<file path="config.mk">
export PLATFORM = ihp-sg13g2
export DESIGN_NAME = perf_counter_bank
export DESIGN_NICKNAME = d
export VERILOG_FILES = /design/src/rtl/perf_cnt_pkg.sv /design/src/rtl/perf_counter_cell.sv /design/src/rtl/perf_counter_bank.sv
export SDC_FILE = /design/constraint.sdc
export NUM_CORES = 1
export LEC_CHECK = 0
export BUFFER_PORTS_ARGS = -buffer_cell sg13g2_buf_2
export CAP_MARGIN = 20
export CORE_MARGIN = 18
export CORE_UTILIZATION = 45
export CTS_BUF_LIST = sg13g2_buf_8
export CTS_CLUSTER_SIZE = 6
export DETAILED_ROUTE_END_ITERATION = 10
export GPL_TIMING_DRIVEN = 0
export PLACE_DENSITY = 0.66
export RECOVER_POWER = 100
export SLEW_MARGIN = 25
export SYNTH_ARGS = -nofsm -noshare
export SYNTH_HDL_FRONTEND = slang
export SYNTH_HIERARCHICAL = 1
export SYNTH_SLANG_ARGS = --single-unit
</file>
<file path="constraint.sdc">
create_clock -name clk -period 2.8 [get_ports clk]
set_clock_uncertainty 0.1 [all_clocks]
set_input_delay 0.14 -clock clk [delete_from_list [all_inputs] [get_ports clk]]
set_output_delay 0.14 -clock clk [all_outputs]
set_load 0.03 [all_outputs]
</file>
<file path="src/rtl/perf_cnt_pkg.sv">
// ---------------------------------------------------------------
// perf_cnt_pkg: shared types and constants for the perf counter bank
// Rev 1.0
// ---------------------------------------------------------------
`default_nettype none

package perf_cnt_pkg;

  typedef enum logic [1:0] {
    IDLE   = 2'd0,
    RUN    = 2'd1,
    FROZEN = 2'd2
  } state_e;

  // Read-index width, never narrower than one bit.
  function automatic int idx_width(input int n);
    return (n > 1) ? $clog2(n) : 1;
  endfunction

  localparam int DEF_NUM_CNT = 8;
  localparam int DEF_IDX_W   = idx_width(DEF_NUM_CNT);

  localparam int CYCLES     = 0;
  localparam int COMMITS    = 1;
  localparam int ICACHE_REQ = 2;
  localparam int ICACHE_HIT = 3;
  localparam int DCACHE_REQ = 4;
  localparam int DCACHE_HIT = 5;
  localparam int BR_MISS    = 6;
  localparam int STALL      = 7;

endpackage

`default_nettype wire

</file>
<file path="src/rtl/perf_counter_cell.sv">
// ---------------------------------------------------------------
// perf_counter_cell: one accumulator with sticky overflow bit
// Rev 1.0
// ---------------------------------------------------------------
`default_nettype none

module perf_counter_cell
  import perf_cnt_pkg::*;
#(
  parameter int CNT_WIDTH = 32,
  parameter int INC_WIDTH = 2,
  parameter int SATURATE  = 1
) (
  input  logic                 clk,
  input  logic                 rst,
  input  logic                 clr_i,
  input  logic                 en_i,
  input  logic [INC_WIDTH-1:0] inc_i,
  output logic [CNT_WIDTH-1:0] cnt_o,
  output logic                 ovf_o
);

  logic [CNT_WIDTH-1:0] cnt_q, cnt_d;
  logic                 ovf_q, ovf_d;
  logic [CNT_WIDTH:0]   sum;

  always_comb begin
    sum   = {1'b0, cnt_q} + {{(CNT_WIDTH + 1 - INC_WIDTH){1'b0}}, inc_i};
    cnt_d = cnt_q;
    ovf_d = ovf_q;
    if (clr_i) begin
      cnt_d = '0;
      ovf_d = 1'b0;
    end else if (en_i) begin
      // Carry out of the extended sum is the only overflow source.
      if (sum[CNT_WIDTH]) begin
        ovf_d = 1'b1;
        cnt_d = (SATURATE != 0) ? {CNT_WIDTH{1'b1}} : sum[CNT_WIDTH-1:0];
      end else begin
        cnt_d = sum[CNT_WIDTH-1:0];
      end
    end
  end

  always_ff @(posedge clk) begin
    if (rst) begin
      cnt_q <= '0;
      ovf_q <= 1'b0;
    end else begin
      cnt_q <= cnt_d;
      ovf_q <= ovf_d;
    end
  end

  assign cnt_o = cnt_q;
  assign ovf_o = ovf_q;

endmodule

`default_nettype wire

</file>
<file path="src/rtl/perf_counter_bank.sv">
// ---------------------------------------------------------------
// perf_counter_bank: run/freeze/clear event counter bank, indexed read port
// Optional shadow snapshot when PERF_CNT_SNAPSHOT_EN is defined. Rev 1.0
// ---------------------------------------------------------------
`default_nettype none

module perf_counter_bank
  import perf_cnt_pkg::*;
#(
  parameter int NUM_CNT   = 8,
  parameter int CNT_WIDTH = 32,
  parameter int INC_WIDTH = 2,
  parameter int SATURATE  = 1
) (
  input  logic                           clk,
  input  logic                           rst,
  input  logic                           start_i,
  input  logic                           stop_i,
  input  logic                           clear_i,
  input  logic                           snap_i,
  input  logic [NUM_CNT*INC_WIDTH-1:0]   evt_inc_i,
  input  logic                           rd_req_i,
  input  logic [idx_width(NUM_CNT)-1:0]  rd_idx_i,
  output logic                           rd_valid_o,
  output logic [CNT_WIDTH-1:0]           rd_data_o,
  output logic                           rd_ovf_o,
  output logic [NUM_CNT-1:0]             ovf_o,
  output logic                           running_o
);

  localparam int IDX_W = idx_width(NUM_CNT);

  state_e state_q, state_d;
  logic   running_q;
  logic   count_en;

  always_comb begin
    state_d = state_q;
    case (state_q)
      IDLE:    if (start_i) state_d = RUN;
      RUN:     if (stop_i)  state_d = FROZEN;
      FROZEN:  if (start_i) state_d = RUN;
      default: state_d = IDLE;
    endcase
    if (clear_i) state_d = IDLE;
  end

  always_ff @(posedge clk) begin
    if (rst) begin
      state_q   <= IDLE;
      running_q <= 1'b0;
    end else begin
      state_q   <= state_d;
      running_q <= (state_d == RUN);
    end
  end

  assign running_o = running_q;
  assign count_en  = (state_q == RUN) && !clear_i;

  logic [CNT_WIDTH-1:0] cnt_val [NUM_CNT];
  logic [NUM_CNT-1:0]   ovf_val;

  generate
    for (genvar gi = 0; gi < NUM_CNT; gi++) begin : g_cell
      perf_counter_cell #(
        .CNT_WIDTH (CNT_WIDTH),
        .INC_WIDTH (INC_WIDTH),
        .SATURATE  (SATURATE)
      ) u_cell (
        .clk   (clk),
        .rst   (rst),
        .clr_i (clear_i),
        .en_i  (count_en),
        .inc_i (evt_inc_i[gi*INC_WIDTH +: INC_WIDTH]),
        .cnt_o (cnt_val[gi]),
        .ovf_o (ovf_val[gi])
      );
    end
  endgenerate

  assign ovf_o = ovf_val;

  logic [CNT_WIDTH-1:0] src_cnt [NUM_CNT];
  logic [NUM_CNT-1:0]   src_ovf;

`ifdef PERF_CNT_SNAPSHOT_EN
  logic [CNT_WIDTH-1:0] shd_q [NUM_CNT];
  logic [NUM_CNT-1:0]   shd_ovf_q;

  // Shadows capture pre-update live values; clear beats snap.
  always_ff @(posedge clk) begin
    if (rst || clear_i) begin
      for (int i = 0; i < NUM_CNT; i++) shd_q[i] <= '0;
      shd_ovf_q <= '0;
    end else if (snap_i) begin
      for (int i = 0; i < NUM_CNT; i++) shd_q[i] <= cnt_val[i];
      shd_ovf_q <= ovf_val;
    end
  end

  assign src_cnt = shd_q;
  assign src_ovf = shd_ovf_q;
`else
  logic unused_snap;
  assign unused_snap = snap_i;
  assign src_cnt     = cnt_val;
  assign src_ovf     = ovf_val;
`endif

  logic [CNT_WIDTH-1:0] rd_sel_data;
  logic                 rd_sel_ovf;

  // Out-of-range indices match no channel and fall through to zero.
  always_comb begin
    rd_sel_data = '0;
    rd_sel_ovf  = 1'b0;
    for (int i = 0; i < NUM_CNT; i++) begin
      if (rd_idx_i == IDX_W'(i)) begin
        rd_sel_data = src_cnt[i];
        rd_sel_ovf  = src_ovf[i];
      end
    end
  end

  logic                 rd_valid_q;
  logic [CNT_WIDTH-1:0] rd_data_q;
  logic                 rd_ovf_q;

  always_ff @(posedge clk) begin
    if (rst) begin
      rd_valid_q <= 1'b0;
      rd_data_q  <= '0;
      rd_ovf_q   <= 1'b0;
    end else begin
      rd_valid_q <= rd_req_i;
      if (rd_req_i) begin
        rd_data_q <= rd_sel_data;
        rd_ovf_q  <= rd_sel_ovf;
      end
    end
  end

  assign rd_valid_o = rd_valid_q;
  assign rd_data_o  = rd_data_q;
  assign rd_ovf_o   = rd_ovf_q;

endmodule

`default_nettype wire

</file>
After elaboration in Yosys (flattened, before gate mapping)

Cells that the tools add are included.

Register bits after elaboration: 301
Bits of input ports: 26
Logic and storage cells: 81

Add/subtract/negate cells: 8
Eq/ne operators: 10
Multiplexer cells: 28
Reductions and logical operators: 14

Operators by type and width:

| operator             | number |
|---|---|
| $mux W32             | 16 |
| $add A32 B2 Y33      | 8 |
| $reduce_and A2 Y1    | 8 |
| $eq A3 B3 Y1 const B | 4 |
| $mux W1              | 8 |
| $eq A3 B2 Y1 const B | 2 |
| $mux W2              | 3 |
| $eq A2 B1 Y1 const B | 2 |
| $pmux W2 S2          | 1 |
| $reduce_or A2 Y1     | 2 |
| $eq A3 B1 Y1 const B | 1 |
| $logic_not A3 Y1     | 1 |
| $eq A2 B2 Y1 const B | 1 |
| $logic_not A2 Y1     | 1 |
| $logic_and A1 B1 Y1  | 1 |
| $logic_not A1 Y1     | 1 |

Logic depth before layout (Yosys ltp)

Word-level depth: 9
Depth in mapped cells: 9

Cells and area by module

Netlist, hierarchy kept.

Modules (own cells, without submodules):

| module            | times used | cells an instance | area each (um2) |
|---|---|---|---|
| perf_counter_cell | 8          | 197               | 3438.3 |
| perf_counter_bank | 1          | 444               | 7040.7 |

Least setup slack after synthesis

Ideal clock, no wire load.

Kind: reg-to-reg
From: register running_o (netlist name)
To: register g_cell[3].u_cell.cnt_q[20]
Library setup time: 0.128 ns
Arrival time: 2.649 ns
Slack: -0.077 ns
Stages on the path, launching flop included: 10
Path buffers: 2
Cell sequence: dfrbpq_1 inv_1 nor3_1 nand2_1 or3_1 nor4_2 nand3_1 buf_4 buf_16 a21oi_2

RTL lines:

| element              | line                    | source |
|---|---|---|
| end signal, assigned | perf_counter_cell.sv:50 | `cnt_q <= cnt_d;` |
| end, declared        | perf_counter_cell.sv:23 | `logic [CNT_WIDTH-1:0] cnt_q, cnt_d;` |

Final worst setup path

From: input port clear_i
To: register g_cell[1].u_cell.cnt_q[12]

Longest elaborated chain between the ends: 2
Elaborated cells between the ends (all ways): 3
Those cells by class: 3 x reduce/logical

RTL lines:

| element              | line                    | source |
|---|---|---|
| start, declared      | perf_counter_bank.sv:19 | `input logic clear_i,` |
| $logic_not A1 Y1     | perf_counter_bank.sv:59 | `assign count_en = (state_q == RUN) && !clear_i;` |
| $logic_and A1 B1 Y1  | perf_counter_bank.sv:59 |  |
| named net count_en   | perf_counter_bank.sv:35 | `logic count_en;` |
| end signal, assigned | perf_counter_cell.sv:50 |  |
| end, declared        | perf_counter_cell.sv:23 |  |

The timed path passes the listed nets, and every way through them passes these cells.
A chain may end at the register's enable or synchronous reset.

==> results.md <==
- Max Root-Sink Buffers: 3
- Commonest non-fill, non-tap cells in the layout: dfrbpq_1 (300), tiehi (300), buf_1 (298), a21oi_1 (292), nand3_1 (118)
- Tap cells: 0
- Setup crit end kind: flop
- Worst R2R Setup Slack: 320 ps
- Post-synth top flop: dfrbpq_1
- Core Region: 0.07629 mm²
- Max-fanout violation count: 0
- N_diodes: 0
- Sequential element share of the synthesized area: 42.54%
- Synthesized area per cell: 17.10 µm²
- Fmax: 0.3898 GHz
- Starting Density: 45.28%
- Die W: 313.1 µm
- Worst-path cell chain: buf_1 -> buf_1 -> buf_1 -> nor3_2 -> buf_1 -> buf_1 -> buf_1 -> nand2_1 -> or3_1 -> nor4_2 -> nand3_1 -> buf_4 -> buf_1 -> buf_1 -> a21oi_1
- Final setup vio count: 0
- Dpl ws: -386.2 ps
- Area growth syn-to-layout: 12.40%
- PortBufs: 64
- CP Data Arrival Time: 2650 ps
- Mapped Cells: 2020
- Setup crit start kind: primary input
- Total GRT Usage: 12.35%
- Gr ovfl total: 0
- Design area: 0.03883 mm²
- Final Worst Setup Slack: 234.6 ps
- Hold Slack: 18.11 ps
- Worst-Skew Late Latency: 330 ps
- Rel. slew slack: 83.12%
- CTS root buf: buf_8
- Cell area after placement: 0.03838 mm²
- P_sw: 1.578 mW
- Number of synthesis warnings: 11
- Final Hold Vio Count: 0
- CTS tree: built
- Multiplexer share of the synthesized area: 4.522%
- Wire per inst: 36.30 µm
- Yosys reg bits: 300
- Worst path required time: 2880 ps
- Crit path max-delay cell type: buf_1
- Post-DRT Antenna Nets: 0
- Num CTS Buffers: 59
- Drt initial violations: 1841
- Resize count post-CTS: 0
- Buffers & Inverters on Critical Path: 9
- Synthesized area: 0.03455 mm²
- Fin Setup TNS: 0 ps
- Comb power frac: 4.9%
- Worst-Margin Slew: 423.1 ps
- Simple-Gate Fraction of Synth Area: 21.96%
- Clock-pin transition on the worst setup and hold timing paths: 30 ps
- Leak: 2475 nW
- Antenna violations before repair: 0
- Max-cap violations: 0
- Residual DRC: 0
- Outcome: finished clean
- Gpl congestion: 0.5854
- Switching Share: 17.04%
- HPWL Detailed: 76.68 mm
- DR pass1 iterations: 6
- Post-layout min period: 2565 ps
- Num Clock Sinks: 300
- Vias in the first global route: 17260
- Share of cells above drive strength 1: 9.094%
- Total chip power: 9.260 mW
- Placed insts: 2531
- H-tree depth: 3
- Post-synthesis compound-gate area fraction: 17.90%
- Ports: 69
- Power Internal: 7.679 mW
- Period utilisation layout: 91.62%
- Row cnt: 73
- RSZ-0062 raised after global routing: no
- Xor/xnor share of the synthesized area: 5.714%
- Routed WL: 94.59 mm
- Most frequent CP cell: buf_1
- Max incr delay on CP: 260 ps
- Netlist cell types: 40
- Sequential share of power: 63.3%
- Hold WC Path Type: in2reg
- Fin nets: 2628
- Pwr/cell area: 238.4 mW/mm²
- Maximum vdd ir drop: 10.84 mV
- Top delay family on crit path: buffers and inverters
- Via Count: 18040
- Routed vias/inst: 6.924
- Clock power frac: 31.9%
- Largest family of logic cells by synthesized area: simple AND/OR/NAND/NOR gates
- End-of-flow core utilization: 50.90%
- Die H: 313.1 µm
- Area of the die: 0.09802 mm²
- Global-route wire length before repair: 135.8 mm
- Largest net degree at the start of global routing: 9
- Final Max Tran Viols: 0
- WS Path Type: in2reg
- Crit-path max FO: 8
- Non-Filler Instances: 2606
worst paths after layout:
| kind | cells past startpoint | start | to |
|---|---|---|---|
| setup / recovery | 15 | clear_i | g_cell[1].u_cell/cnt_o[12]$_SDFFE_PP0P_ |
| hold / removal | 4 | evt_inc_i[2] | g_cell[1].u_cell/cnt_o[0]$_SDFFE_PP0P_ |
| setup reg to reg | 13 | running_o$_SDFF_PP0_ | g_cell[1].u_cell/cnt_o[12]$_SDFFE_PP0P_ |
| hold reg to reg | 2 | g_cell[3].u_cell/cnt_o[25]$_SDFFE_PP0P_ | g_cell[3].u_cell/cnt_o[25]$_SDFFE_PP0P_ |
power groups by stage:
stage	Sequential (mW)	Clock [mW]	Combinational, mW
6_report	5.86	2.95	0.451
4_1_cts	5.86	2.96	0.463
3_3_place_gp	5.91	0	0.414
3_5_place_dp	5.91	0	0.454
5_1_grt	5.86	3.14	0.479
2_1_floorplan	5.92	0	0.265
tightest hold or removal path: cells and delay by family:
kind	cells	cell delay, ps
xor gates and xnor gates	1	80
buffers and inverters	1	70
and+or+nand+nor	1	50
AOI/OAI and AO/OA	1	60
synth_stat cells (8+ instances only):
master | number | area (µm²)
dfrbpq_1 | 300 | 14700
a21oi_1 | 177 | 1606
a21oi_2 | 160 | 2322
nand3_1 | 118 | 1070
nand2_1 | 116 | 841.9
nor3_1 | 116 | 1052
o21ai_1 | 82 | 743.9
nor2_1 | 80 | 580.6
xor2_1 | 80 | 1161
buf_1 | 68 | 493.5
mux2_1 | 63 | 1143
nand4_1 | 56 | 609.6
xnor2_1 | 56 | 812.9
a21o_1 | 45 | 571.5
or2_1 | 44 | 399.2
a221oi_1 | 40 | 580.6
nor4_1 | 40 | 435.5
and2_1 | 36 | 326.6
inv_1 | 35 | 190.5
a22oi_1 | 33 | 358.0
and4_1 | 32 | 464.5
nor2b_1 | 28 | 254.0
buf_4 | 26 | 377.4
buf_16 | 21 | 952.6
nand3b_1 | 20 | 254.0
and3_1 | 19 | 241.3
buf_2 | 17 | 154.2
nor2_2 | 17 | 185.1
and3_2 | 16 | 203.2
nor4_2 | 16 | 348.4
buf_8 | 12 | 283.0
mux4_1 | 11 | 419.1
or3_1 | 9 | 114.3
tiehi | 9 | 65.32
and2_2 | 8 | 87.09
state kept, by name (all words and copies together), names as in the netlist:
name / flops
rd_data_o: 32
state_q: 1
running_o: 1
g_cell.u_cell/cnt_o: 256
g_cell.u_cell/ovf_o: 8
rd_valid_o: 1
rd_ovf_o: 1
metal layers:
layer / global-route usage (%) / routed length, µm / share of wire (%)
Metal5: 0.3276 / 1124 / 1.2
Metal4: 1.492 / 9122 / 9.6
Metal3: 19.19 / 40970 / 43
Metal2: 29.56 / 43380 / 46
cell type report:
| cell class | instances | area, µm² |
|---|---|---|
| fillers | 4524 | 37460 |
| flip-flops and latches | 300 | 14700 |
| plain buffers | 144 | 1764 |
| multi-input cells | 1529 | 16660 |
| tie cells | 300 | 2177 |
| repair buffers | 230 | 1787 |
| clock buffers | 65 | 1533 |
| inverters | 38 | 214.1 |
cells by family (layout without fill, tap and decap cells):
group,count (synthesis),after routing
AND/OR/NAND/NOR,782,782
other,9,300
XOR/XNOR,136,136
multiplexers,74,74
buffers and inverters,182,477
AO/OA/AOI/OAI,537,537
flip-flops,300,300
timing repair:
action,4_1_cts,5_1_grt
hold buffers,8,1
setup endpoints to repair,26,0
endpoints found under the hold margin,7,1
setup buffers,1,0
(Power assumes the default switching activity.)
